Note: the PDK is modified. The flow below ran on ASAP7 with modified .lib files, in which the cells' delays, pin capacitances and power were randomly rescaled. The results are therefore not those of the original ASAP7. The other PDK files (.lef, .gds, wire RC) are unchanged.

File: src/rtl/noc_mon_pkg.sv
// Shared definitions for the NoC traffic monitor.
//
// Holds the measurement FSM state encoding and the default widths used by
// the monitor, its link interface and the saturating counters.
package noc_mon_pkg;

   localparam int DEF_NUM_PE      = 4;
   localparam int DEF_DATA_WIDTH  = 32;
   localparam int DEF_COUNT_WIDTH = 32;

   // IDLE: waiting for a start. RUN: counting. DONE: target reached, counts frozen.
   typedef enum logic [1:0] {
      ST_IDLE = 2'd0,
      ST_RUN  = 2'd1,
      ST_DONE = 2'd2
   } mon_state_t;

endpackage

File: src/rtl/noc_traffic_monitor_if.sv
// Observation bundle for the NoC-to-PE delivery links.
//
// Signals:
//   i_data       - flattened flits, port p at slice p, destination address in
//                  the MSBs of each flit above the payload
//   i_data_valid - per-port valid seen on the link
//   i_data_ready - per-port ready seen on the link
// Modports:
//   master - whoever drives the links (the NoC side, or a testbench)
//   slave  - a passive observer such as the traffic monitor
interface noc_mon_if
   import noc_mon_pkg::*;
#(
   parameter int NUMPE     = DEF_NUM_PE,
   parameter int AddrWidth = $clog2(NUMPE),
   parameter int DataWidth = DEF_DATA_WIDTH
);

   logic [NUMPE*(DataWidth+AddrWidth)-1:0] i_data;
   logic [NUMPE-1:0]                       i_data_valid;
   logic [NUMPE-1:0]                       i_data_ready;

   modport master (output i_data, i_data_valid, i_data_ready);
   modport slave  (input  i_data, i_data_valid, i_data_ready);

endinterface

File: src/rtl/noc_mon_sat_counter.sv
// Saturating up-counter used for every statistic of the traffic monitor.
//
// Ports:
//   clk, rst - clock and synchronous active-high reset
//   clear    - synchronous zeroing, same effect as rst
//   inc      - amount added this cycle (0 leaves the count unchanged)
//   count    - registered count, sticks at all-ones instead of wrapping
//   sat      - high in a cycle whose increment lands on or beyond all-ones,
//              i.e. the counter is saturated after this edge
module noc_mon_sat_counter #(
   parameter int Width    = 32,
   parameter int IncWidth = 1
) (
   input  logic                clk,
   input  logic                rst,
   input  logic                clear,
   input  logic [IncWidth-1:0] inc,
   output logic [Width-1:0]    count,
   output logic                sat
);

   localparam int             SumW    = Width + 1;
   localparam logic [SumW-1:0] MaxWide = {1'b0, {Width{1'b1}}};

   logic [SumW-1:0]  sum_wide;
   logic [Width-1:0] count_d;

   // The add is done one bit wider so a carry out is seen and clamped
   // rather than wrapped.
   always_comb begin
      sum_wide = {1'b0, count} + SumW'(inc);
      sat      = (inc != '0) && (sum_wide >= MaxWide);
      count_d  = (sum_wide > MaxWide) ? {Width{1'b1}} : sum_wide[Width-1:0];
   end

   always_ff @(posedge clk) begin
      if (rst || clear) begin
         count <= '0;
      end else begin
         count <= count_d;
      end
   end

endmodule

File: src/rtl/noc_traffic_monitor.sv
// Passive traffic monitor for the NoC-to-PE delivery ports.
//
// A measurement starts on i_start, counts every accepted flit (valid and
// ready both high) per port, in total, and as misrouted when the flit's
// address field differs from the port it arrived on, and finishes once the
// total reaches the expected packet count latched at start.
//
// Ports:
//   clk, rst           - clock, synchronous active-high reset
//   i_start            - start a measurement (ignored while running)
//   i_clear            - abort and zero everything; beats i_start
//   i_expected         - packet target, latched when a start is accepted
//   link               - observed delivery links (slave modport)
//   o_busy             - measurement running
//   o_done             - target reached (level)
//   o_done_pulse       - first cycle of o_done only
//   o_total_count      - accepted packets, all ports
//   o_cycle_count      - cycles spent running
//   o_misroute_count   - accepted packets whose address did not match the port
//   o_port_count       - per-port accepted packets, port p at slice p
//   o_overflow         - sticky, some counter reached all-ones
module noc_traffic_monitor
   import noc_mon_pkg::*;
#(
   parameter int NUMPE      = DEF_NUM_PE,
   parameter int AddrWidth  = $clog2(NUMPE),
   parameter int DataWidth  = DEF_DATA_WIDTH,
   parameter int CountWidth = DEF_COUNT_WIDTH
) (
   input  logic                        clk,
   input  logic                        rst,
   input  logic                        i_start,
   input  logic                        i_clear,
   input  logic [CountWidth-1:0]       i_expected,
   noc_mon_if.slave                    link,
   output logic                        o_busy,
   output logic                        o_done,
   output logic                        o_done_pulse,
   output logic [CountWidth-1:0]       o_total_count,
   output logic [CountWidth-1:0]       o_cycle_count,
   output logic [CountWidth-1:0]       o_misroute_count,
   output logic [NUMPE*CountWidth-1:0] o_port_count,
   output logic                        o_overflow
);

   localparam int FlitWidth = DataWidth + AddrWidth;
   localparam int SumWidth  = $clog2(NUMPE + 1);
   localparam int TotW      = CountWidth + 1;

   mon_state_t state_q, state_d;

   logic                  start_accept;
   logic                  clear_counts;
   logic                  run_active;
   logic                  target_hit;
   logic [CountWidth-1:0] expected_q;
   logic [NUMPE-1:0]      accepted;
   logic [NUMPE-1:0]      misrouted;
   logic [SumWidth-1:0]   accepted_sum;
   logic [SumWidth-1:0]   misrouted_sum;
   logic [TotW-1:0]       total_wide;
   logic [NUMPE-1:0]      port_sat;
   logic                  total_sat;
   logic                  cycle_sat;
   logic                  misroute_sat;

   assign run_active   = (state_q == ST_RUN);
   assign clear_counts = i_clear | start_accept;

   // Packets only count while running; the misroute test compares each
   // flit's address field with the index of the port it was delivered on.
   always_comb begin
      accepted      = '0;
      misrouted     = '0;
      accepted_sum  = '0;
      misrouted_sum = '0;
      for (int p = 0; p < NUMPE; p++) begin
         accepted[p]   = run_active & link.i_data_valid[p] & link.i_data_ready[p];
         misrouted[p]  = accepted[p] &&
                         (link.i_data[p*FlitWidth+DataWidth +: AddrWidth] != AddrWidth'(p));
         accepted_sum  = accepted_sum + SumWidth'(accepted[p]);
         misrouted_sum = misrouted_sum + SumWidth'(misrouted[p]);
      end
   end

   // The target test uses the unclamped sum; clamping can only land on
   // all-ones, which is never below a CountWidth-bit target, so the result
   // matches a test on the saturated total and an overshoot still finishes.
   assign total_wide = {1'b0, o_total_count} + TotW'(accepted_sum);
   assign target_hit = (total_wide >= {1'b0, expected_q});

   // State register.
   always_ff @(posedge clk) begin
      if (rst) begin
         state_q <= ST_IDLE;
      end else begin
         state_q <= state_d;
      end
   end

   // Next state. Clear wins over everything else; a start is only taken
   // from IDLE or DONE, so a start pulse during RUN has no effect.
   always_comb begin
      state_d      = state_q;
      start_accept = 1'b0;
      if (i_clear) begin
         state_d = ST_IDLE;
      end else begin
         case (state_q)
            ST_IDLE, ST_DONE: begin
               if (i_start) begin
                  start_accept = 1'b1;
                  state_d      = ST_RUN;
               end
            end
            ST_RUN: begin
               if (target_hit) begin
                  state_d = ST_DONE;
               end
            end
            default: state_d = ST_IDLE;
         endcase
      end
   end

   // Status flags are registered from the next state so they line up with
   // the counters that update on the same edge.
   always_ff @(posedge clk) begin
      if (rst) begin
         o_busy       <= 1'b0;
         o_done       <= 1'b0;
         o_done_pulse <= 1'b0;
      end else begin
         o_busy       <= (state_d == ST_RUN);
         o_done       <= (state_d == ST_DONE);
         o_done_pulse <= (state_d == ST_DONE) && (state_q != ST_DONE);
      end
   end

   // Target is captured only when a measurement actually starts.
   always_ff @(posedge clk) begin
      if (rst) begin
         expected_q <= '0;
      end else if (start_accept) begin
         expected_q <= i_expected;
      end
   end

   // Overflow is sticky for the whole measurement and only a new start,
   // a clear or reset drops it.
   always_ff @(posedge clk) begin
      if (rst || clear_counts) begin
         o_overflow <= 1'b0;
      end else if ((|port_sat) || total_sat || cycle_sat || misroute_sat) begin
         o_overflow <= 1'b1;
      end
   end

   for (genvar p = 0; p < NUMPE; p++) begin : g_port
      noc_mon_sat_counter #(
         .Width    (CountWidth),
         .IncWidth (1)
      ) u_port_cnt (
         .clk   (clk),
         .rst   (rst),
         .clear (clear_counts),
         .inc   (accepted[p]),
         .count (o_port_count[p*CountWidth +: CountWidth]),
         .sat   (port_sat[p])
      );
   end

   noc_mon_sat_counter #(
      .Width    (CountWidth),
      .IncWidth (SumWidth)
   ) u_total_cnt (
      .clk   (clk),
      .rst   (rst),
      .clear (clear_counts),
      .inc   (accepted_sum),
      .count (o_total_count),
      .sat   (total_sat)
   );

   noc_mon_sat_counter #(
      .Width    (CountWidth),
      .IncWidth (1)
   ) u_cycle_cnt (
      .clk   (clk),
      .rst   (rst),
      .clear (clear_counts),
      .inc   (run_active),
      .count (o_cycle_count),
      .sat   (cycle_sat)
   );

   noc_mon_sat_counter #(
      .Width    (CountWidth),
      .IncWidth (SumWidth)
   ) u_misroute_cnt (
      .clk   (clk),
      .rst   (rst),
      .clear (clear_counts),
      .inc   (misrouted_sum),
      .count (o_misroute_count),
      .sat   (misroute_sat)
   );

endmodule

File: src/flat_wrapper.sv
// flat-port wrapper written by rule: the top's interface ports become plain ports
module noc_traffic_monitor_flat import noc_mon_pkg::*;
#(
   parameter int NUMPE      = DEF_NUM_PE,
   parameter int AddrWidth  = $clog2(NUMPE),
   parameter int DataWidth  = DEF_DATA_WIDTH,
   parameter int CountWidth = DEF_COUNT_WIDTH
)
  (clk, rst, i_start, i_clear, i_expected, o_busy, o_done, o_done_pulse, o_total_count, o_cycle_count, o_misroute_count, o_port_count, o_overflow, link_i_data, link_i_data_valid, link_i_data_ready);
  noc_mon_if #(.NUMPE(NUMPE), .AddrWidth(AddrWidth), .DataWidth(DataWidth)) link_i ();
  input  logic clk;
  input  logic rst;
  input  logic i_start;
  input  logic i_clear;
  input  logic [CountWidth-1:0] i_expected;
  output logic o_busy;
  output logic o_done;
  output logic o_done_pulse;
  output logic [CountWidth-1:0] o_total_count;
  output logic [CountWidth-1:0] o_cycle_count;
  output logic [CountWidth-1:0] o_misroute_count;
  output logic [NUMPE*CountWidth-1:0] o_port_count;
  output logic o_overflow;
  input wire logic [$bits(link_i.i_data)-1:0] link_i_data;
  input wire logic [$bits(link_i.i_data_valid)-1:0] link_i_data_valid;
  input wire logic [$bits(link_i.i_data_ready)-1:0] link_i_data_ready;
  assign link_i.i_data = link_i_data;
  assign link_i.i_data_valid = link_i_data_valid;
  assign link_i.i_data_ready = link_i_data_ready;
  noc_traffic_monitor #(.NUMPE(NUMPE), .AddrWidth(AddrWidth), .DataWidth(DataWidth), .CountWidth(CountWidth)) u_core (.clk(clk), .rst(rst), .i_start(i_start), .i_clear(i_clear), .i_expected(i_expected), .link(link_i), .o_busy(o_busy), .o_done(o_done), .o_done_pulse(o_done_pulse), .o_total_count(o_total_count), .o_cycle_count(o_cycle_count), .o_misroute_count(o_misroute_count), .o_port_count(o_port_count), .o_overflow(o_overflow));
endmodule
File: config.mk
export PLATFORM = asap7
export DESIGN_NAME = noc_traffic_monitor_flat
export DESIGN_NICKNAME = d
export VERILOG_FILES = /design/src/rtl/noc_mon_pkg.sv /design/src/rtl/noc_traffic_monitor_if.sv /design/src/rtl/noc_mon_sat_counter.sv /design/src/rtl/noc_traffic_monitor.sv /design/src/flat_wrapper.sv
export SDC_FILE = /design/constraint.sdc
export NUM_CORES = 1
export LEC_CHECK = 0
export ABC_CLOCK_PERIOD_IN_PS = 1360
export BUFFER_PORTS_ARGS = -buffer_cell BUFx3_ASAP7_75t_R
export CORE_MARGIN = 1
export CORE_UTILIZATION = 40
export CORNER = TC
export DETAILED_ROUTE_END_ITERATION = 8
export PLACE_DENSITY = 0.75
export REMOVE_ABC_BUFFERS = 1
export SLEW_MARGIN = 40
export SYNTH_ARGS = -nofsm -noshare
export SYNTH_HDL_FRONTEND = slang
export SYNTH_SLANG_ARGS = --single-unit
export TC_NLDM_LIB_FILES = /design/modified/asap7sc7p5t_AO_RVT_TT_nldm_211120.lib /design/modified/asap7sc7p5t_INVBUF_RVT_TT_nldm_220122.lib /design/modified/asap7sc7p5t_OA_RVT_TT_nldm_211120.lib /design/modified/asap7sc7p5t_SIMPLE_RVT_TT_nldm_211120.lib /design/modified/asap7sc7p5t_SEQ_RVT_TT_nldm_220123.lib
File: constraint.sdc
# times in ps, capacitances in fF
create_clock -name clk -period 1360 [get_ports clk]
set_clock_uncertainty 10 [all_clocks]
set_input_delay 340 -clock clk [delete_from_list [all_inputs] [get_ports clk]]
set_output_delay 340 -clock clk [all_outputs]
set_load 2 [all_outputs]
File: asap7_excerpts/config.mk
# Some lines of asap7/config.mk
# The design's config.mk overrides what is set with ?=.
export DONT_USE_CELLS          = *x1p*_ASAP7* *xp*_ASAP7*
export DONT_USE_CELLS          += SDF* ICG*
export IO_PLACER_H             ?= M4
export IO_PLACER_V             ?= M5
export PLACE_DENSITY ?= 0.60
export MIN_ROUTING_LAYER       ?= M2
export MIN_CLK_ROUTING_LAYER   ?= M4
export MAX_ROUTING_LAYER       ?= M7
File: asap7_excerpts/tech.lef
# Some lines of asap7/lef/asap7_tech_1x_201209.lef
LAYER M2
  TYPE ROUTING ;
  DIRECTION HORIZONTAL ;
  WIDTH 0.018 ;
  PITCH 0.045 0.036 ;
END M2
LAYER M3
  TYPE ROUTING ;
  DIRECTION VERTICAL ;
  PITCH 0.036 ;
  WIDTH 0.018 ;
END M3
LAYER M4
  TYPE ROUTING ;
  DIRECTION HORIZONTAL ;
  PITCH 0.048 ;
  WIDTH 0.024 ;
END M4
LAYER M5
  TYPE ROUTING ;
  DIRECTION VERTICAL ;
  PITCH 0.048 ;
  WIDTH 0.024 ;
END M5
LAYER M6
  TYPE ROUTING ;
  DIRECTION HORIZONTAL ;
  PITCH 0.064 ;
  WIDTH 0.032 ;
END M6
LAYER M7
  TYPE ROUTING ;
  DIRECTION VERTICAL ;
  PITCH 0.064 ;
  WIDTH 0.032 ;
  TYPE ROUTING ;
  DIRECTION VERTICAL ;
END M7
# Some lines of asap7/lef/asap7sc7p5t_28_R_1x_220121a.lef
SITE asap7sc7p5t
  CLASS CORE ;
  SIZE 0.054 BY 0.270 ;
END asap7sc7p5t
File: asap7_excerpts/setRC.tcl
# Some lines of asap7/setRC.tcl
# Resistance in kohm and capacitance in fF, per um of wire. Final timing uses extracted values instead.
set_layer_rc -layer M2 -resistance 4.62311E-02 -capacitance 1.84542E-01
set_layer_rc -layer M3 -resistance 3.63251E-02 -capacitance 1.53955E-01
set_layer_rc -layer M4 -resistance 2.03083E-02 -capacitance 1.89434E-01
set_layer_rc -layer M5 -resistance 1.93005E-02 -capacitance 1.71593E-01
set_layer_rc -layer M6 -resistance 1.18619E-02 -capacitance 1.76146E-01
set_layer_rc -layer M7 -resistance 1.25311E-02 -capacitance 1.47030E-01
set_wire_rc -signal -resistance 3.23151E-02 -capacitance 1.73323E-01
set_wire_rc -clock -resistance 5.13971E-02 -capacitance 1.44549E-01
File: asap7_excerpts/modified/cells.lib
/* Modified .lib (not the original ASAP7 values) */
/* An excerpt, not the whole library; the values are the modified ones that the flow read. It holds,
   for a selection of cell families, the type with the most total area after synthesis (run 1). Some
   cells of the worst setup path after layout (run 1) are included. Some of that path's arcs have
   their delay table, with only the index points near the path's slews and loads. Of an arc's
   conditions, only those that set its delay on the path are kept. The other tables are samples, cut
   to their first index points. All files have the units and conditions of the first. Everything
   else is left out. */
/* /design/modified/asap7sc7p5t_AO_RVT_TT_nldm_211120.lib (modified) */
library (asap7sc7p5t_AO_RVT_TT_nldm_211120) {
  delay_model : table_lookup;
  capacitive_load_unit (1,ff);
  leakage_power_unit : "1pW";
  time_unit : "1ps";
  voltage_unit : "1V";
  nom_voltage : 0.7;
  lu_table_template (delay_template_7x7_x1) {
    variable_1 : input_net_transition;
    variable_2 : total_output_net_capacitance;
  }
  cell (AO21x1_ASAP7_75t_R) {
    area : 0.08748;
    leakage_power () {
      value : 239.026;
    }
    pin (Y) {
      direction : output;
      function : "(A1 * A2) + (B)";
    }
    pin (A1) {
      direction : input;
      capacitance : 0.500422;
      rise_capacitance : 0.500422;
      fall_capacitance : 0.492731;
    }
    pin (A2) {
      direction : input;
      capacitance : 0.513018;
      rise_capacitance : 0.513018;
      fall_capacitance : 0.512649;
    }
    pin (B) {
      direction : input;
      capacitance : 0.513663;
      rise_capacitance : 0.508059;
      fall_capacitance : 0.513663;
    }
  }
  cell (AOI221x1_ASAP7_75t_R) {
    area : 0.20412;
    pin (Y) {
      direction : output;
      function : "(!A1 * !B1 * !C) + (!A1 * !B2 * !C) + (!A2 * !B1 * !C) + (!A2 * !B2 * !C)";
      timing () {
        related_pin : "C";
        timing_sense : negative_unate;
        timing_type : combinational;
        when : "(A1 * !A2 * B1 * !B2)";
        cell_fall (delay_template_7x7_x1) {
          index_1 ("20, 40, 80");
          index_2 ("1.44, 2.88");
          values ( \
            "28.2154, 39.1801", \
            "37.3829, 49.6934", \
            "50.3763, 67.0274" \
          );
        }
      }
    }
    pin (A1) {
      direction : input;
      capacitance : 0.794049;
      rise_capacitance : 0.779013;
      fall_capacitance : 0.794049;
    }
    pin (A2) {
      direction : input;
      capacitance : 0.751916;
      rise_capacitance : 0.744108;
      fall_capacitance : 0.751916;
    }
    pin (B1) {
      direction : input;
      capacitance : 0.793764;
      rise_capacitance : 0.782566;
      fall_capacitance : 0.793764;
    }
    pin (B2) {
      direction : input;
      capacitance : 0.756995;
      rise_capacitance : 0.75141;
      fall_capacitance : 0.756995;
    }
    pin (C) {
      direction : input;
      capacitance : 0.782329;
      rise_capacitance : 0.782329;
      fall_capacitance : 0.781666;
    }
  }
}
/* /design/modified/asap7sc7p5t_INVBUF_RVT_TT_nldm_220122.lib (modified) */
library (asap7sc7p5t_INVBUF_RVT_TT_nldm_211120) {
  lu_table_template (delay_template_7x7_x1) {
    variable_1 : input_net_transition;
    variable_2 : total_output_net_capacitance;
  }
  cell (BUFx2_ASAP7_75t_R) {
    area : 0.0729;
    leakage_power () {
      value : 186.904;
    }
    pin (Y) {
      direction : output;
      function : "A";
    }
    pin (A) {
      direction : input;
      capacitance : 0.427423;
      rise_capacitance : 0.427423;
      fall_capacitance : 0.427384;
    }
  }
  cell (BUFx3_ASAP7_75t_R) {
    area : 0.08748;
    pin (Y) {
      direction : output;
      function : "A";
      timing () {
        related_pin : "A";
        timing_sense : positive_unate;
        timing_type : combinational;
        cell_fall (delay_template_7x7_x1) {
          index_1 ("5, 10");
          index_2 ("1.44, 2.88");
          values ( \
            "22.4633, 25.47", \
            "24.7494, 27.7646" \
          );
        }
      }
    }
    pin (A) {
      direction : input;
      capacitance : 0.503672;
      rise_capacitance : 0.503672;
      fall_capacitance : 0.503653;
    }
  }
  cell (INVx1_ASAP7_75t_R) {
    area : 0.04374;
    leakage_power () {
      value : 104.876;
    }
    pin (Y) {
      direction : output;
      function : "!A";
      timing () {
        related_pin : "A";
        timing_sense : negative_unate;
        timing_type : combinational;
        cell_rise (delay_template_7x7_x1) {
          index_1 ("10, 20, 40");
          index_2 ("0.72, 1.44");
          values ( \
            "9.91727, 13.2421", \
            "13.2162, 17.4062", \
            "17.8865, 23.5964" \
          );
        }
      }
    }
    pin (A) {
      direction : input;
      capacitance : 0.626127;
      rise_capacitance : 0.626127;
      fall_capacitance : 0.625843;
    }
  }
}
/* /design/modified/asap7sc7p5t_OA_RVT_TT_nldm_211120.lib (modified) */
library (asap7sc7p5t_OA_RVT_TT_nldm_211120) {
  lu_table_template (delay_template_7x7_x1) {
    variable_1 : input_net_transition;
    variable_2 : total_output_net_capacitance;
  }
  power_lut_template (power_template_7x7_x1) {
    variable_1 : input_transition_time;
    variable_2 : total_output_net_capacitance;
  }
  cell (OA211x2_ASAP7_75t_R) {
    area : 0.11664;
    pin (Y) {
      direction : output;
      function : "(A1 * B * C) + (A2 * B * C)";
      timing () {
        related_pin : "C";
        timing_sense : positive_unate;
        timing_type : combinational;
        when : "(A1 * A2 * B)";
        cell_fall (delay_template_7x7_x1) {
          index_1 ("5, 10, 20, 40");
          index_2 ("1.44, 2.88");
          values ( \
            "58.0991, 64.4653", \
            "60.6772, 67.0804", \
            "66.1033, 72.4996", \
            "78.1452, 84.5321" \
          );
        }
      }
    }
    pin (A1) {
      direction : input;
      capacitance : 0.419759;
      rise_capacitance : 0.415486;
      fall_capacitance : 0.419759;
    }
    pin (A2) {
      direction : input;
      capacitance : 0.444541;
      rise_capacitance : 0.44432;
      fall_capacitance : 0.444541;
    }
    pin (B) {
      direction : input;
      capacitance : 0.338678;
      rise_capacitance : 0.338678;
      fall_capacitance : 0.333292;
    }
    pin (C) {
      direction : input;
      capacitance : 0.34783;
      rise_capacitance : 0.34783;
      fall_capacitance : 0.340436;
    }
  }
  cell (OA21x2_ASAP7_75t_R) {
    area : 0.10206;
    leakage_power () {
      value : 346.753;
    }
    pin (Y) {
      direction : output;
      function : "(A1 * B) + (A2 * B)";
      internal_power () {
        related_pin : "B";
        when : "(!A1 * A2)";
        rise_power (power_template_7x7_x1) {
          index_1 ("5, 10");
          index_2 ("1.44, 2.88, 5.76");
          values ( \
            "0.202526, 0.212313, 0.222242", \
            "0.198208, 0.2077, 0.217883" \
          );
        }
      }
    }
    pin (A1) {
      direction : input;
      capacitance : 0.477028;
      rise_capacitance : 0.470545;
      fall_capacitance : 0.477028;
    }
    pin (A2) {
      direction : input;
      capacitance : 0.503006;
      rise_capacitance : 0.502175;
      fall_capacitance : 0.503006;
    }
    pin (B) {
      direction : input;
      capacitance : 0.492482;
      rise_capacitance : 0.492482;
      fall_capacitance : 0.485995;
    }
  }
}
/* /design/modified/asap7sc7p5t_SIMPLE_RVT_TT_nldm_211120.lib (modified) */
library (asap7sc7p5t_SIMPLE_RVT_TT_nldm_211120) {
  lu_table_template (delay_template_7x7_x1) {
    variable_1 : input_net_transition;
    variable_2 : total_output_net_capacitance;
  }
  power_lut_template (power_template_7x7_x1) {
    variable_1 : input_transition_time;
    variable_2 : total_output_net_capacitance;
  }
  cell (AND2x2_ASAP7_75t_R) {
    area : 0.08748;
    leakage_power () {
      value : 200.713;
    }
    pin (Y) {
      direction : output;
      function : "(A * B)";
      timing () {
        related_pin : "A";
        timing_sense : positive_unate;
        timing_type : combinational;
        cell_rise (delay_template_7x7_x1) {
          index_1 ("5, 10, 20");
          index_2 ("1.44, 2.88");
          values ( \
            "20.014, 23.7046", \
            "21.2616, 24.941", \
            "23.6393, 27.3124" \
          );
        }
      }
    }
    pin (A) {
      direction : input;
      capacitance : 0.367328;
      rise_capacitance : 0.367328;
      fall_capacitance : 0.357278;
    }
    pin (B) {
      direction : input;
      capacitance : 0.400005;
      rise_capacitance : 0.399779;
      fall_capacitance : 0.400005;
    }
  }
  cell (FAx1_ASAP7_75t_R) {
    area : 0.20412;
    pin (CON) {
      direction : output;
      function : "(!A * !B) + (!A * !CI) + (!B * !CI)";
    }
    pin (SN) {
      direction : output;
      function : "(A * B * !CI) + (A * !B * CI) + (!A * B * CI) + (!A * !B * !CI)";
      timing () {
        related_pin : "CI";
        timing_sense : non_unate;
        timing_type : combinational;
        cell_fall (delay_template_7x7_x1) {
          index_1 ("10, 20, 40");
          index_2 ("0.72, 1.44");
          values ( \
            "41.4439, 56.4815", \
            "44.6019, 59.6207", \
            "51.5623, 66.4417" \
          );
        }
      }
    }
    pin (A) {
      direction : input;
      capacitance : 1.62599;
      rise_capacitance : 1.62273;
      fall_capacitance : 1.62599;
    }
    pin (B) {
      direction : input;
      capacitance : 1.77707;
      rise_capacitance : 1.77632;
      fall_capacitance : 1.77707;
    }
    pin (CI) {
      direction : input;
      capacitance : 1.33007;
      rise_capacitance : 1.32815;
      fall_capacitance : 1.33007;
    }
  }
  cell (MAJx2_ASAP7_75t_R) {
    area : 0.13122;
    leakage_power () {
      value : 344.122;
    }
    pin (Y) {
      direction : output;
      function : "(A * B) + (A * C) + (B * C)";
    }
    pin (A) {
      direction : input;
      capacitance : 0.53188;
      rise_capacitance : 0.531556;
      fall_capacitance : 0.53188;
    }
    pin (B) {
      direction : input;
      capacitance : 1.00366;
      rise_capacitance : 0.995705;
      fall_capacitance : 1.00366;
    }
    pin (C) {
      direction : input;
      capacitance : 0.853519;
      rise_capacitance : 0.853519;
      fall_capacitance : 0.852778;
    }
  }
  cell (NAND2x1_ASAP7_75t_R) {
    area : 0.08748;
    leakage_power () {
      value : 170.61;
    }
    pin (Y) {
      direction : output;
      function : "(!A) + (!B)";
      timing () {
        related_pin : "B";
        timing_sense : negative_unate;
        timing_type : combinational;
        cell_rise (delay_template_7x7_x1) {
          index_1 ("10, 20, 40");
          index_2 ("0.72, 1.44, 2.88");
          values ( \
            "18.6981, 24.2302, 35.0378", \
            "24.4875, 30.875, 41.6788", \
            "32.7077, 41.4226, 54.9906" \
          );
        }
      }
    }
    pin (A) {
      direction : input;
      capacitance : 1.00008;
      rise_capacitance : 1.00008;
      fall_capacitance : 0.963511;
    }
    pin (B) {
      direction : input;
      capacitance : 1.00023;
      rise_capacitance : 0.998731;
      fall_capacitance : 1.00023;
    }
  }
  cell (NOR2x1_ASAP7_75t_R) {
    area : 0.08748;
    leakage_power () {
      value : 181.359;
    }
    pin (Y) {
      direction : output;
      function : "(!A * !B)";
      timing () {
        related_pin : "A";
        timing_sense : negative_unate;
        timing_type : combinational;
        cell_rise (delay_template_7x7_x1) {
          index_1 ("5, 10, 20");
          index_2 ("0.72, 1.44, 2.88");
          values ( \
            "17.0929, 22.2601, 32.4394", \
            "19.8621, 25.07, 35.3023", \
            "24.2588, 30.0539, 40.3411" \
          );
        }
      }
    }
    pin (A) {
      direction : input;
      capacitance : 0.911238;
      rise_capacitance : 0.877006;
      fall_capacitance : 0.911238;
    }
    pin (B) {
      direction : input;
      capacitance : 0.925634;
      rise_capacitance : 0.925634;
      fall_capacitance : 0.923386;
    }
  }
  cell (OR2x2_ASAP7_75t_R) {
    area : 0.08748;
    pin (Y) {
      direction : output;
      function : "(A) + (B)";
      timing () {
        related_pin : "A";
        timing_sense : positive_unate;
        timing_type : combinational;
        cell_fall (delay_template_7x7_x1) {
          index_1 ("10, 20, 40");
          index_2 ("1.44, 2.88");
          values ( \
            "41.6864, 47.4721", \
            "46.0853, 51.8745", \
            "53.9396, 59.7777" \
          );
        }
      }
    }
    pin (A) {
      direction : input;
      capacitance : 0.380038;
      rise_capacitance : 0.371594;
      fall_capacitance : 0.380038;
    }
    pin (B) {
      direction : input;
      capacitance : 0.390573;
      rise_capacitance : 0.390573;
      fall_capacitance : 0.389669;
    }
  }
  cell (OR4x1_ASAP7_75t_R) {
    area : 0.10206;
    leakage_power () {
      value : 112.81;
    }
    pin (Y) {
      direction : output;
      function : "(A) + (B) + (C) + (D)";
    }
    pin (A) {
      direction : input;
      capacitance : 0.447131;
      rise_capacitance : 0.447131;
      fall_capacitance : 0.444373;
    }
    pin (B) {
      direction : input;
      capacitance : 0.413891;
      rise_capacitance : 0.405806;
      fall_capacitance : 0.413891;
    }
    pin (C) {
      direction : input;
      capacitance : 0.410833;
      rise_capacitance : 0.402772;
      fall_capacitance : 0.410833;
    }
    pin (D) {
      direction : input;
      capacitance : 0.425424;
      rise_capacitance : 0.416094;
      fall_capacitance : 0.425424;
    }
  }
  cell (XNOR2x2_ASAP7_75t_R) {
    area : 0.16038;
    leakage_power () {
      value : 499.093;
    }
    pin (Y) {
      direction : output;
      function : "(A * B) + (!A * !B)";
      timing () {
        related_pin : "A";
        timing_sense : negative_unate;
        timing_type : combinational;
        when : "!B";
        cell_fall (delay_template_7x7_x1) {
          index_1 ("40, 80");
          index_2 ("1.44, 2.88");
          values ( \
            "57.8884, 62.7399", \
            "66.6318, 71.4649" \
          );
        }
      }
      internal_power () {
        related_pin : "B";
        when : "!A";
        rise_power (power_template_7x7_x1) {
          index_1 ("5, 10, 20");
          index_2 ("1.44, 2.88, 5.76");
          values ( \
            "0.548454, 0.557232, 0.565859", \
            "0.54402, 0.552434, 0.560745", \
            "0.53749, 0.545905, 0.554688" \
          );
        }
      }
    }
    pin (A) {
      direction : input;
      capacitance : 1.01156;
      rise_capacitance : 1.00713;
      fall_capacitance : 1.01156;
    }
    pin (B) {
      direction : input;
      capacitance : 0.977962;
      rise_capacitance : 0.977962;
      fall_capacitance : 0.869201;
    }
  }
}
/* /design/modified/asap7sc7p5t_SEQ_RVT_TT_nldm_220123.lib (modified) */
library (asap7sc7p5t_SEQ_RVT_TT_nldm_220123) {
  lu_table_template (delay_template_7x7) {
    variable_1 : input_net_transition;
    variable_2 : total_output_net_capacitance;
  }
  power_lut_template (passive_power_template_7x1) {
    variable_1 : input_transition_time;
  }
  cell (DFFHQNx1_ASAP7_75t_R) {
    area : 0.2916;
    leakage_power () {
      value : 282.577;
    }
    pin (QN) {
      direction : output;
      function : "IQN";
      timing () {
        related_pin : "CLK";
        timing_sense : non_unate;
        timing_type : rising_edge;
        cell_rise (delay_template_7x7) {
          index_1 ("5, 10, 20");
          index_2 ("0.72, 1.44, 2.88");
          values ( \
            "50.1676, 55.3816, 63.8735", \
            "52.0141, 57.234, 65.7277", \
            "55.5005, 60.7219, 69.2147" \
          );
        }
      }
    }
    pin (CLK) {
      direction : input;
      capacitance : 0.356052;
      rise_capacitance : 0.35585;
      fall_capacitance : 0.356052;
      internal_power () {
        when : "(!D * !QN)";
        fall_power (passive_power_template_7x1) {
          index_1 ("5, 10");
          values ( \
            "0.688604, 0.684486" \
          );
        }
      }
    }
    pin (D) {
      direction : input;
      capacitance : 0.419117;
      rise_capacitance : 0.419117;
      fall_capacitance : 0.41678;
    }
    ff (IQN,IQNN) {
      clocked_on : "CLK";
      next_state : "!D";
    }
  }
}
The following results are with the modified .lib, not the original.
## The excerpt's cells in the synthesized netlist (run 1)

Cells by type:

| cell | count | area (um2) |
|---|---|---|
| DFFHQNx1 | 260 | 75.816 |
| XNOR2x2 | 180 | 28.868 |
| OA21x2 | 201 | 20.514 |
| INVx1 | 275 | 12.028 |
| OR4x1 | 108 | 11.022 |
| BUFx2 | 123 | 8.967 |
| NAND2x1 | 73 | 6.386 |
| OA211x2 | 53 | 6.182 |
| AND2x2 | 52 | 4.549 |
| NOR2x1 | 52 | 4.549 |
| AO21x1 | 47 | 4.112 |
| OR2x2 | 37 | 3.237 |
| MAJx2 | 8 | 1.050 |
| AOI221x1 | 5 | 1.021 |
| FAx1 | 5 | 1.021 |
| BUFx3 | 2 | 0.175 |
| types not in the excerpt (26) | 330 | 38.127 |
| total | 1,811 | 227.623 |

## Worst setup path after layout (run 1), arc by arc

With extracted wires. A load is pins plus wire; the timer also models wire resistance, so a delay can differ from the table's value at that load.

- Path kind: in2reg
- Input arrival: 340.0 ps

Arc by arc:

| cell | arc | edges | input wire delay (ps) | input slew (ps) | fanout | load capacitance (fF) | arc delay (ps) | arrival at the output (ps) |
|---|---|---|---|---|---|---|---|---|
| BUFx3 | A to Y | fall to fall | 0.0 | 0.1 | 3 | 2.11 | 21.5 | 361.6 |
| NAND2x1 | A to Y | fall to rise | 0.3 | 13.0 | 2 | 2.67 | 38.8 | 400.6 |
| XNOR2x2 | A to Y | rise to fall | 0.6 | 56.6 | 1 | 1.12 | 60.4 | 461.7 |
| NAND2x1 | B to Y | fall to rise | 0.1 | 14.8 | 1 | 1.86 | 30.5 | 492.2 |
| FAx1 | B to CON | rise to fall | 0.1 | 47.8 | 2 | 1.69 | 37.6 | 529.9 |
| FAx1 | CON to SN | fall to rise | 0.0 | 43.0 | 2 | 1.18 | 28.2 | 558.1 |
| AO32x1 | B2 to Y | rise to rise | 0.1 | 54.1 | 1 | 0.91 | 49.5 | 607.6 |
| AO211x2 | C to Y | rise to rise | 0.1 | 24.0 | 2 | 1.81 | 42.3 | 650.0 |
| AOI221x1 | C to Y | rise to fall | 0.3 | 22.1 | 2 | 2.04 | 33.7 | 684.0 |
| OR4x1 | B to Y | fall to fall | 0.5 | 83.2 | 2 | 1.44 | 91.3 | 775.8 |
| OR3x1 | A to Y | fall to fall | 0.2 | 34.8 | 2 | 1.26 | 61.6 | 837.5 |
| OR4x1 | B to Y | fall to fall | 0.1 | 28.3 | 2 | 1.66 | 75.2 | 912.8 |
| INVx1 | A to Y | fall to rise | 0.2 | 35.7 | 1 | 1.42 | 22.1 | 935.1 |
| FAx1 | CI to SN | rise to fall | 0.1 | 25.1 | 1 | 0.47 | 41.1 | 976.3 |
| OR2x2 | A to Y | fall to fall | 0.0 | 26.7 | 2 | 1.47 | 48.8 | 1,025.1 |
| AO221x1 | C to Y | fall to fall | 0.1 | 20.6 | 2 | 1.39 | 54.4 | 1,079.6 |
| OR3x2 | A to Y | fall to fall | 0.1 | 25.1 | 3 | 3.88 | 74.4 | 1,154.2 |
| OA211x2 | A2 to Y | fall to fall | 1.4 | 40.8 | 1 | 0.43 | 62.7 | 1,218.2 |
| OA211x2 | C to Y | fall to fall | 0.0 | 18.9 | 1 | 1.05 | 63.8 | 1,282.0 |
| OA31x2 | A2 to Y | fall to fall | 0.1 | 21.8 | 1 | 0.52 | 40.4 | 1,322.5 |

- Data arrival time: 1,322.5 ps
- Required time: 1,455.1 ps
- Setup slack: 132.6 ps

The following results are with the modified .lib, not the original.
==> results of run 1 <==
-- per-layer routing --
layer / up-vias / share of wire / global-route usage
M1: 6550 / - / -
M2: 9306 / 0.37 / 0.215
M3: 1037 / 0.50 / 0.198
M4: 185 / 0.10 / 0.0256
M5: 2 / 0.029 / 0.0194
M6: 0 / 0 / 0
M7: - / 0 / 0
-- cell families after synthesis --
| family | Yosys count | share of synthesized area |
|---|---|---|
| compound gates | 403 | 0.202 |
| simple gates | 544 | 0.229 |
| buf+inv | 402 | 0.0942 |
| fa+ha+maj | 13 | 0.00910 |
| xor+xnor | 189 | 0.133 |
| flops | 260 | 0.333 |
-- area by class of cell --
type | count | area share
Sequential cell | 260 | 0.293
Timing Repair Buffer | 314 | 0.110
Clock buffer | 24 | 0.0245
Inverter | 275 | 0.0464
Clock inverter | 8 | 0.00338
Tap cell | 176 | 0.0198
Multi-Input combinational cell | 1149 | 0.503
-- sequential cells by signal, indices dropped and copies added, names as in the netlist --
register and flops:
u_core.state_q 1, u_core.g_port.u_port_cnt.count 128, u_core.o_done_pulse 1, u_core.u_cycle_cnt.count 32, u_core.expected_q 32, u_core.o_done 1
u_core.o_overflow 1, u_core.u_misroute_cnt.count 32, u_core.u_total_cnt.count 32
-- cell usage in the layout (no fill, tap or decap), types with 6 or more instances in the layout --
master	count
AND2x2	52
AND3x1	28
AND4x1	22
AND5x1	12
AO21x1	47
AO31x2	8
AOI21x1	27
BUFx16f	19
BUFx3	306
DFFHQNx1	260
INVx1	275
MAJx2	8
NAND2x1	73
NOR2x1	52
NOR3x1	7
OA211x2	53
OA21x2	201
OA31x2	6
OAI21x1	29
OR2x2	37
OR3x1	101
OR4x1	108
OR5x1	45
XNOR2x2	180
XOR2x2	9
-- synth_stat cells, types with 9 or more instances --
| master | instances | area share |
|---|---|---|
| OR5x1 | 45 | 0.023 |
| DFFHQNx1 | 260 | 0.33 |
| NOR2x1 | 52 | 0.020 |
| OR2x2 | 37 | 0.014 |
| BUFx2 | 123 | 0.039 |
| AO21x1 | 47 | 0.018 |
| OA21x2 | 201 | 0.090 |
| OAI21x1 | 29 | 0.015 |
| OR3x1 | 101 | 0.039 |
| OR4x1 | 108 | 0.048 |
| AND4x1 | 22 | 0.0099 |
| AOI21x1 | 27 | 0.014 |
| OA211x2 | 53 | 0.027 |
| AND5x1 | 12 | 0.0061 |
| XOR2x2 | 9 | 0.0063 |
| AND3x1 | 28 | 0.011 |
| INVx1 | 275 | 0.053 |
| NAND2x1 | 73 | 0.028 |
| AND2x2 | 52 | 0.020 |
| XNOR2x2 | 180 | 0.13 |
-- power breakdown --
group,switching (uW),leakage [uW],internal [uW]
combinational,11.5,0.376,18.4
clock,73.4,0.0151,137
sequential,2.54,0.0701,274
total,87.5,0.462,429
-- per-stage QoR --
step / total power [uW] / util / cells / cell area (um^2) / setup WS [ps]
4_1_cts: 518 / 0.456 / 2202 / 258 / 140
5_1_grt: 526 / 0.458 / 2206 / 259 / 109
3_5_place_dp: 317 / 0.444 / 2170 / 251 / 20.7
3_3_place_gp: 316 / 0.443 / 2168 / 250 / 23.3
6_report: 517 / 0.458 / 2206 / 259 / 133
2_1_floorplan: 307 / - / 1684 / 218 / -57.1
-- worst min path at each step --
stage / cells past startpoint / from / to
3_5_place_dp: 1 / u_core.g_port[1].u_port_cnt.count[31]$_SDFF_PP0_ / u_core.g_port[1].u_port_cnt.count[31]$_SDFF_PP0_
3_3_place_gp: 1 / u_core.g_port[1].u_port_cnt.count[31]$_SDFF_PP0_ / u_core.g_port[1].u_port_cnt.count[31]$_SDFF_PP0_
5_1_grt: 1 / u_core.g_port[1].u_port_cnt.count[31]$_SDFF_PP0_ / u_core.g_port[1].u_port_cnt.count[31]$_SDFF_PP0_
2_1_floorplan: 1 / u_core.g_port[1].u_port_cnt.count[31]$_SDFF_PP0_ / u_core.g_port[1].u_port_cnt.count[31]$_SDFF_PP0_
6_report: 1 / u_core.g_port[1].u_port_cnt.count[31]$_SDFF_PP0_ / u_core.g_port[1].u_port_cnt.count[31]$_SDFF_PP0_
4_1_cts: 1 / u_core.g_port[1].u_port_cnt.count[31]$_SDFF_PP0_ / u_core.g_port[1].u_port_cnt.count[31]$_SDFF_PP0_
==> reports/summary.txt, run 1 <==
RUN STATUS
------------------------------------------------------------------------------------
Run status                                                              complete, no violations

DIE
------------------------------------------------------------------------------------
Die boundary height                                                          25.9 um
Placeable core area                                                         566 um^2
Floorplan die width                                                          25.9 um
Die footprint                                                               668 um^2
Starting utilization of the core area                                          0.402
Number of placement rows                                                          88
IO Pins                                                                          408

PLACEMENT
------------------------------------------------------------------------------------
Port Buffer Count                                                                279
Weighted congestion at the end of routability-driven global placement          0.598
DP Wirelength                                                                4.28 mm

GLOBAL ROUTE
------------------------------------------------------------------------------------
Vias in the first global route                                                 15651
Wire length of the first global-routing pass                                 8.28 mm
Remaining Overflow, GRT                                                            0
Largest net degree at the start of global routing                                 61
Overall routing resource usage                                                0.0944

CRITICAL PATH
------------------------------------------------------------------------------------
Critical path capture point                                             u_core.state_q[0]$_SDFF_PP0_
Type of element capturing the critical path                                 register
Data arrival time of the worst path                                          1323 ps
Count of cells along the worst register-to-register path                          18
Cell-by-cell listing of the critical path                               BUFx3, NAND2x1, XNOR2x2, NAND2x1, FAx1, AO32x1, AO211x2, AOI221x1, OR4x1, OR3x1, OR4x1, INVx1, FAx1, OR2x2, AO221x1, OR3x2, OA211x2, OA211x2, OA31x2
Critical path origin                                                    link_i_data_valid[0]
Peak fanout along the critical path                                                3
Setup CP Type                                                           input port to register
Worst reg-to-reg setup slack                                                  237 ps
Worst reg2reg endpoint                                                  u_core.state_q[0]$_SDFF_PP0_
Launch instance of the worst register-to-register path                  u_core.state_q[0]$_SDFF_PP0_
Logic depth of the worst setup path including buffers                             19
Critical path required time                                                  1455 ps
CP Launch Type                                                            input port
Number of buffers and inverters on the critical path                               2
Maximum cell stage delay along the critical path                               91 ps
Kind of cell with the highest combined delay on the critical path       simple AND/OR/NAND/NOR gates
Slowest cell on the critical path                                              OR4x1

TIMING
------------------------------------------------------------------------------------
Upper clock frequency limit                                                0.815 GHz
Worst slack on hold paths                                                    59.0 ps
Post-layout min period                                                       1227 ps
Total Negative Setup Slacks                                                     0 ps
Least-Margin Pin Slew                                                         170 ps
Final-report hold violation count                                                  0
Final Slew Violations                                                              0
Setup repair after global routing missed its margin                            false
Final setup violation count                                                        0
Tcrit/Tclk final                                                               0.903
Slew headroom                                                                  0.468

CLOCK TREE
------------------------------------------------------------------------------------
Post-CTS setup-driven buffer insertion count                                       0
Clock tree from TritonCTS                                                       done
Post-cts hold buffer count                                                         0
CTS clk-pin slew, worst paths                                                  19 ps
Maximum root-to-sink buffer count                                                  3
Clock net sink count                                                             260
Buffer cell driving the clock tree root                                        BUFx8
Total clock buffers created by CTS                                                18
Latest clock arrival within the worst-skew pair                               119 ps
Depth of the CTS H-tree                                                            1
Number of gates resized after cts                                                  0

LOGIC SYNTHESIS
------------------------------------------------------------------------------------
Share of synthesized area occupied by flip-flops and latches                   0.333
Total of warnings raised by yosys                                                  1
Share of flip-flops with an asynchronous set or reset after synthesis              0
Combined area of all synthesized cells                                      228 um^2
Number of synthesized register bits                                              260
Count of mapped cells out of synthesis                                          1811
Cell variety after synth                                                          42
Top FF cell, synth                                                          DFFHQNx1
Mapped Avg Cell Area                                                      0.126 um^2

CELLS AND AREA
------------------------------------------------------------------------------------
Total area of sequential cells                                             75.8 um^2
Fillcell total                                                                  2736
Area growth from synthesis to layout                                           13.8%
Antenna diodes                                                                     0
Area of the multi-input gates                                               130 um^2
Share of layout cells above drive strength 1                                   0.449
Final layout net count                                                          2203

DETAILED ROUTING
------------------------------------------------------------------------------------
Total length of routed wires                                                 5.51 mm
DRT Pass-1 Iters                                                                   4
Wire length on M4                                                             564 um
Vias after detailed routing                                                    17080
Via density per instance                                                        7.74
Routed length on M3                                                          2.73 mm
Antenna violation net count after detailed routing                                 0
Iteration-0 DRC Markers                                                          254
Post-route DRC violation count                                                     0
Average detailed-routed wire length per instance                             2.50 um
Length of routed wiring on M2                                                2.05 mm

PWR
------------------------------------------------------------------------------------
PD cells                                                                2000 nW/um^2
Static leakage                                                              0.462 uW
Largest vdd supply drop                                                       926 uV

FLOW RUN
------------------------------------------------------------------------------------
Max-Cap Viols                                                                      0

HOLD PATH
------------------------------------------------------------------------------------
Worst min path class                                                    register to register

Note: power is estimated with default switching activity, not from simulation.
==> run 2: changes to the inputs <==
--- a/config.mk
+++ b/config.mk
@@ -11,6 +11,7 @@
 export CORE_UTILIZATION = 40
 export CORNER = TC
 export DETAILED_ROUTE_END_ITERATION = 8
+export MAX_ROUTING_LAYER = M5
 export PLACE_DENSITY = 0.75
 export REMOVE_ABC_BUFFERS = 1
 export SLEW_MARGIN = 40
The following results are with the modified .lib, not the original.
==> reports/summary.txt, run 2 (synthesis gave the netlist of run 1 again) <==
RUN STATUS
------------------------------------------------------------------------------------
Run status                                                              complete, no violations

FLOW RUN
------------------------------------------------------------------------------------
Max-Cap Viols                                                                      0   unchanged

CRITICAL PATH
------------------------------------------------------------------------------------
Peak fanout along the critical path                                                3   unchanged
Launch instance of the worst register-to-register path                  u_core.state_q[0]$_SDFF_PP0_
Maximum cell stage delay along the critical path                               88 ps   -4 ps
Slowest cell on the critical path                                              OR4x1
CP Launch Type                                                            input port
Cell-by-cell listing of the critical path                               BUFx3, NAND2x1, XNOR2x2, NAND2x1, FAx1, AO32x1, AO211x2, AOI221x1, OR4x1, OR3x1, OR4x1, INVx1, FAx1, OR2x2, AO221x1, OR3x2, OA211x2, OA211x2, OA31x2
Critical path origin                                                    link_i_data_valid[0]
Critical path required time                                                  1454 ps   about the same
Data arrival time of the worst path                                          1314 ps   -9 ps
Critical path capture point                                             u_core.state_q[0]$_SDFF_PP0_
Setup CP Type                                                           input port to register
Worst reg2reg endpoint                                                  u_core.state_q[0]$_SDFF_PP0_
Worst reg-to-reg setup slack                                                  235 ps   -2 ps
Type of element capturing the critical path                                 register
Count of cells along the worst register-to-register path                          18   unchanged

TIMING
------------------------------------------------------------------------------------
Slew headroom                                                                  0.485   +0.0169
Worst slack on hold paths                                                    60.4 ps   +1.44 ps
Final setup violation count                                                        0   unchanged
Setup repair after global routing missed its margin                            false
Tcrit/Tclk final                                                               0.897   -0.00588
Final Slew Violations                                                              0   unchanged
Post-layout min period                                                       1219 ps   -8.00 ps
Least-Margin Pin Slew                                                         165 ps   -5.39 ps
Upper clock frequency limit                                                0.820 GHz   +0.66%
Final-report hold violation count                                                  0   unchanged

CLOCK TREE
------------------------------------------------------------------------------------
Clock net sink count                                                             260   unchanged
Maximum root-to-sink buffer count                                                  3   unchanged
Total clock buffers created by CTS                                                18   unchanged
CTS clk-pin slew, worst paths                                                  18 ps   about the same
Buffer cell driving the clock tree root                                        BUFx8
Post-CTS setup-driven buffer insertion count                                       0   unchanged
Post-cts hold buffer count                                                         0   unchanged
Number of gates resized after cts                                                  0   unchanged
Latest clock arrival within the worst-skew pair                               116 ps   -2 ps
Depth of the CTS H-tree                                                            1   unchanged
Clock tree from TritonCTS                                                       done

PWR
------------------------------------------------------------------------------------
Largest vdd supply drop                                                       878 uV   -5.2%
Cell-internal power                                                           430 uW   +0.23%
Comb power frac                                                                0.059   about the same
Part of the power in the clock network                                         0.404   -0.003
Switching part of the total                                                    0.165   -0.00390
Net load switching power                                                     85.2 uW   -2.5%
Static leakage                                                              0.462 uW   about the same
Part of the total power dissipated in sequential elements                      0.537   +0.002
PD cells                                                                1990 nW/um^2   -0.27%

PLACEMENT
------------------------------------------------------------------------------------
Port Buffer Count                                                                279   unchanged
DP Wirelength                                                                4.25 mm   -0.79%
Placed Area                                                                 251 um^2   unchanged
Weighted congestion at the end of routability-driven global placement          0.666   +11%

CELLS AND AREA
------------------------------------------------------------------------------------
Top reg by flops                                                        u_core.g_port.u_port_cnt.count
Commonest cells after routing, fill and taps aside                      BUFx3, INVx1, DFFHQNx1, OA21x2, XNOR2x2
Share of layout cells above drive strength 1                                   0.449   unchanged
Final layout net count                                                          2203   unchanged
Total non-filler cell area in the finished layout                           259 um^2   about the same
Max reg flops                                                                    128   unchanged
Fillcell total                                                                  2704   -1.2%
Most common cell after layout, fill and taps aside                             BUFx3
Antenna diodes                                                                     0   unchanged
Area growth from synthesis to layout                                           13.8%   about the same

DETAILED ROUTING
------------------------------------------------------------------------------------
Vias after detailed routing                                                    16992   -0.52%
Antenna violation net count after detailed routing                                 0   unchanged
Post-route DRC violation count                                                     0   unchanged
Via density per instance                                                        7.70   -0.52%
Total length of routed wires                                                 5.50 mm   -0.22%
Average detailed-routed wire length per instance                             2.49 um   -0.22%
DRT Pass-1 Iters                                                                   4   unchanged
Iteration-0 DRC Markers                                                          333   +31%

GLOBAL ROUTE
------------------------------------------------------------------------------------
Overall routing resource usage                                                 0.124   +0.0293
Wire length of the first global-routing pass                                 8.34 mm   +0.63%
Vias in the first global route                                                 15651   unchanged
Remaining Overflow, GRT                                                            0   unchanged
Largest net degree at the start of global routing                                 61   unchanged

DIE
------------------------------------------------------------------------------------
Die boundary height                                                          25.9 um   unchanged
Die footprint                                                               668 um^2   unchanged
IO Pins                                                                          408   unchanged
Starting utilization of the core area                                          0.402   unchanged
Placeable core area                                                         566 um^2   unchanged
Floorplan die width                                                          25.9 um   unchanged
Number of placement rows                                                          88   unchanged

HOLD PATH
------------------------------------------------------------------------------------
Worst min path class                                                    register to register

==> run 2: worst min path at each step <==
stage,from,end,depth (start not counted)
3_5_place_dp,u_core.g_port[1].u_port_cnt.count[31]$_SDFF_PP0_,u_core.g_port[1].u_port_cnt.count[31]$_SDFF_PP0_,1
3_3_place_gp,u_core.g_port[1].u_port_cnt.count[31]$_SDFF_PP0_,u_core.g_port[1].u_port_cnt.count[31]$_SDFF_PP0_,1
6_report,u_core.u_cycle_cnt.count[31]$_SDFF_PP0_,u_core.u_cycle_cnt.count[31]$_SDFF_PP0_,1
2_1_floorplan,u_core.g_port[1].u_port_cnt.count[31]$_SDFF_PP0_,u_core.g_port[1].u_port_cnt.count[31]$_SDFF_PP0_,1
4_1_cts,u_core.g_port[1].u_port_cnt.count[31]$_SDFF_PP0_,u_core.g_port[1].u_port_cnt.count[31]$_SDFF_PP0_,1
5_1_grt,u_core.g_port[1].u_port_cnt.count[31]$_SDFF_PP0_,u_core.g_port[1].u_port_cnt.count[31]$_SDFF_PP0_,1
==> run 2: metal layers <==
layer	track usage	up-vias	routed length [um]
M1	-	6550	-
M5	0.0190	0	163
M4	0.0247	176	532
M6	-	0	0
M7	-	-	0
M3	0.198	1021	2700
M2	0.219	9245	2100
==> run 2: critical path: cells and delay by family <==
kind | cells | cell delay (ps)
compound gates | 7 | 345
xor+xnor | 1 | 60
fa+ha+maj | 2 | 109
buf+inv | 2 | 42
simple gates | 7 | 414
==> run 2: per-stage QoR <==
| step | TNS, ps | utilization | setup WS, ps | std cells | total power (uW) |
|---|---|---|---|---|---|
| after detailed placement | 0 | 0.444 | 25.1 | 2170 | 317 |
| after global routing | 0 | 0.458 | 105 | 2206 | 526 |
| after CTS | 0 | 0.456 | 138 | 2202 | 517 |
| after floorplan | -127 | - | -57.1 | 1684 | 307 |
| after global placement | 0 | 0.443 | 23.3 | 2168 | 316 |
| final | 0 | 0.458 | 141 | 2206 | 516 |
==> run 2: area by class of cell <==
cell class                 instances  area (um^2)  area share
multi-input combinational       1149          130       0.503
timing repair buffer             314         28.6       0.110
clock buffer                      25         6.46      0.0249
sequential                       260         75.8       0.293
inverter                         275         12.0      0.0464
tap                              176         5.13      0.0198
clock inverter                     7        0.729     0.00281
==> run 2: power groups by stage <==
stage | Sequential (uW) | Clock [uW] | Combinational (uW)
5_1_grt | 276 | 218 | 31.8
2_1_floorplan | 287 | 0 | 20.7
3_5_place_dp | 287 | 0 | 29.5
6_report | 277 | 209 | 30.5
3_3_place_gp | 287 | 0 | 28.7
4_1_cts | 277 | 210 | 29.7
==> run 3: changes to the inputs <==
--- a/config.mk
+++ b/config.mk
@@ -7,12 +7,14 @@
 export LEC_CHECK = 0
 export ABC_CLOCK_PERIOD_IN_PS = 1360
 export BUFFER_PORTS_ARGS = -buffer_cell BUFx3_ASAP7_75t_R
+export CELL_PAD_IN_SITES_DETAIL_PLACEMENT = 1
+export CELL_PAD_IN_SITES_GLOBAL_PLACEMENT = 1
 export CORE_MARGIN = 1
-export CORE_UTILIZATION = 40
+export CORE_UTILIZATION = 39
 export CORNER = TC
 export DETAILED_ROUTE_END_ITERATION = 8
 export MAX_ROUTING_LAYER = M5
-export PLACE_DENSITY = 0.75
+export PLACE_DENSITY = 0.88
 export REMOVE_ABC_BUFFERS = 1
 export SLEW_MARGIN = 40
 export SYNTH_ARGS = -nofsm -noshare
The following results are with the modified .lib, not the original.
==> reports/summary.txt, run 3 (synthesis gave the netlist of run 1 again) <==
CELLS AND AREA
------------------------------------------------------------------------------------
Area of the multi-input gates                                               130 um^2   unchanged
Area growth from synthesis to layout                                           13.7%
Total area of sequential cells                                             75.8 um^2   unchanged
Share of layout cells above drive strength 1                                   0.448   -0.000866
Number of standard cells in the final layout excluding fillers                  2203   -0.14%
Commonest cells after routing, fill and taps aside                      BUFx3, INVx1, DFFHQNx1, OA21x2, XNOR2x2
Final layout net count                                                          2200   -0.14%
Fillcell total                                                                  3599   +33%
Antenna diodes                                                                     0   unchanged
Most common cell after layout, fill and taps aside                             BUFx3
Top reg by flops                                                        u_core.g_port.u_port_cnt.count
Max reg flops                                                                    128   unchanged

PWR
------------------------------------------------------------------------------------
Part of the power in the clock network                                         0.411   +0.007
PD cells                                                                2020 nW/um^2   +1.2%
Comb power frac                                                                0.058   about the same
Overall power                                                                 522 uW   +1.1%
Net load switching power                                                     85.4 uW   +0.18%
Switching part of the total                                                    0.164   -0.00148
Static leakage                                                              0.462 uW   about the same
Cell-internal power                                                           436 uW   +1.3%
Largest vdd supply drop                                                       949 uV   +8.1%
Part of the total power dissipated in sequential elements                      0.531   -0.006

CRITICAL PATH
------------------------------------------------------------------------------------
Maximum cell stage delay along the critical path                               92 ps   +4 ps
Number of buffers and inverters on the critical path                               2   unchanged
CP Launch Type                                                            input port
Setup CP Type                                                           input port to register
Data arrival time of the worst path                                          1337 ps   +23 ps
Slowest cell on the critical path                                              OR4x1
Type of element capturing the critical path                                 register
Cell-by-cell listing of the critical path                               BUFx3, NAND2x1, XNOR2x2, NAND2x1, FAx1, AO32x1, AO211x2, AOI221x1, OR4x1, OR3x1, OR4x1, INVx1, FAx1, OR2x2, AO221x1, OR3x2, OA211x2, OA211x2, OA31x2
Peak fanout along the critical path                                                3   unchanged
Critical path required time                                                  1456 ps   about the same
Kind of cell with the highest combined delay on the critical path       simple AND/OR/NAND/NOR gates

DETAILED ROUTING
------------------------------------------------------------------------------------
Post-route DRC violation count                                                     0   unchanged
Average detailed-routed wire length per instance                             2.67 um   +7.1%
Iteration-0 DRC Markers                                                          367   +10%
Vias after detailed routing                                                    17152   +0.94%
Via density per instance                                                        7.79   +1.1%
Antenna violation net count after detailed routing                                 0   unchanged
DRT Pass-1 Iters                                                                   4   unchanged
Total length of routed wires                                                 5.89 mm   +7.0%

FLOW RUN
------------------------------------------------------------------------------------
Max-Cap Viols                                                                      0   unchanged

CLOCK TREE
------------------------------------------------------------------------------------
Latest clock arrival within the worst-skew pair                               119 ps   +2 ps
Maximum root-to-sink buffer count                                                  3   unchanged
CTS clk-pin slew, worst paths                                                  19 ps   about the same
Depth of the CTS H-tree                                                            1   unchanged
Post-CTS setup-driven buffer insertion count                                       0   unchanged
Buffer cell driving the clock tree root                                        BUFx8
Total clock buffers created by CTS                                                18   unchanged
Number of gates resized after cts                                                  0   unchanged
Post-cts hold buffer count                                                         0   unchanged
Clock tree from TritonCTS                                                       done
Clock net sink count                                                             260   unchanged

PLACEMENT
------------------------------------------------------------------------------------
Port Buffer Count                                                                279   unchanged
Weighted congestion at the end of routability-driven global placement          0.683   +2.7%
Pre-CTS setup slack                                                          7.78 ps   -17.3 ps
DP Wirelength                                                                4.60 mm   +8.2%
Post-Place Cells                                                                2173   +0.14%

DIE
------------------------------------------------------------------------------------
Placeable core area                                                         579 um^2   +2.3%
Floorplan die width                                                          26.2 um   +1.2%
Number of placement rows                                                          89   +1.1%
Die footprint                                                               684 um^2   +2.4%
Die boundary height                                                          26.2 um   +1.2%
IO Pins                                                                          408   unchanged
Starting utilization of the core area                                          0.393   -0.00898

TIMING
------------------------------------------------------------------------------------
Slew headroom                                                                  0.462   -0.0229
Least-Margin Pin Slew                                                         172 ps   +7.33 ps
Post-layout min period                                                       1241 ps   +21.8 ps
Setup repair after global routing missed its margin                            false
Final setup violation count                                                        0   unchanged
Final-report hold violation count                                                  0   unchanged
Tcrit/Tclk final                                                               0.913   +0.0160
Upper clock frequency limit                                                0.806 GHz   -1.8%
Total Negative Setup Slacks                                                     0 ps   unchanged
Worst-case setup margin in the final layout                                   119 ps   -21.8 ps
Final Slew Violations                                                              0   unchanged

GLOBAL ROUTE
------------------------------------------------------------------------------------
Wire length of the first global-routing pass                                 8.89 mm   +6.7%
Vias in the first global route                                                 16510   +5.5%
Largest net degree at the start of global routing                                 52   -15%
Remaining Overflow, GRT                                                            0   unchanged
Overall routing resource usage                                                 0.131   +0.00733

RUN STATUS
------------------------------------------------------------------------------------
Run status                                                              complete, no violations

HOLD PATH
------------------------------------------------------------------------------------
Worst min path class                                                    register to register

-- run 3: final timing paths --
| check | slack [ps] | startpoint | cells past startpoint | to |
|---|---|---|---|---|
| hold / removal | 60 | u_core.u_cycle_cnt.count[31]$_SDFF_PP0_ | 1 | u_core.u_cycle_cnt.count[31]$_SDFF_PP0_ |
| hold reg to reg | 60 | u_core.u_cycle_cnt.count[31]$_SDFF_PP0_ | 1 | u_core.u_cycle_cnt.count[31]$_SDFF_PP0_ |
| setup / recovery | 119 | link_i_data_valid[0] | 19 | u_core.state_q[0]$_SDFF_PP0_ |
| setup reg to reg | 229 | u_core.state_q[0]$_SDFF_PP0_ | 18 | u_core.state_q[0]$_SDFF_PP0_ |
-- run 3: cell type report --
type | count | share of cell area
flip-flops and latches | 260 | 0.293
clock buffers | 27 | 0.0264
clock inverters | 3 | 0.00113
inverters | 275 | 0.0465
multi-input cells | 1149 | 0.504
repair buffers | 311 | 0.109
well taps | 178 | 0.0201
-- run 3: per-stage QoR --
| stage | utilization | area [um^2] | hold slack, ps |
|---|---|---|---|
| floorplan | - | 218 | 54.4 |
| global placement | 0.433 | 250 | 57.0 |
| detailed placement | 0.435 | 252 | 59.9 |
| CTS | 0.447 | 259 | 60.1 |
| global route | 0.447 | 259 | 63.1 |
| finish | 0.447 | 259 | 59.7 |
-- run 3: power by group through the flow --
stage	registers [uW]	clock network [uW]	logic (uW)
3_3_place_gp	287	0	28.8
6_report	277	214	30.4
2_1_floorplan	287	0	20.7
3_5_place_dp	287	0	30.5
4_1_cts	277	216	30.6
5_1_grt	276	222	31.8
-- run 3: metal layers --
| metal | vias up | global-route usage | routed length, um |
|---|---|---|---|
| M3 | 901 | 0.217 | 2970 |
| M7 | - | - | 0 |
| M6 | 0 | - | 0 |
| M4 | 191 | 0.0213 | 486 |
| M1 | 6542 | - | - |
| M5 | 0 | 0.0200 | 201 |
| M2 | 9518 | 0.228 | 2230 |
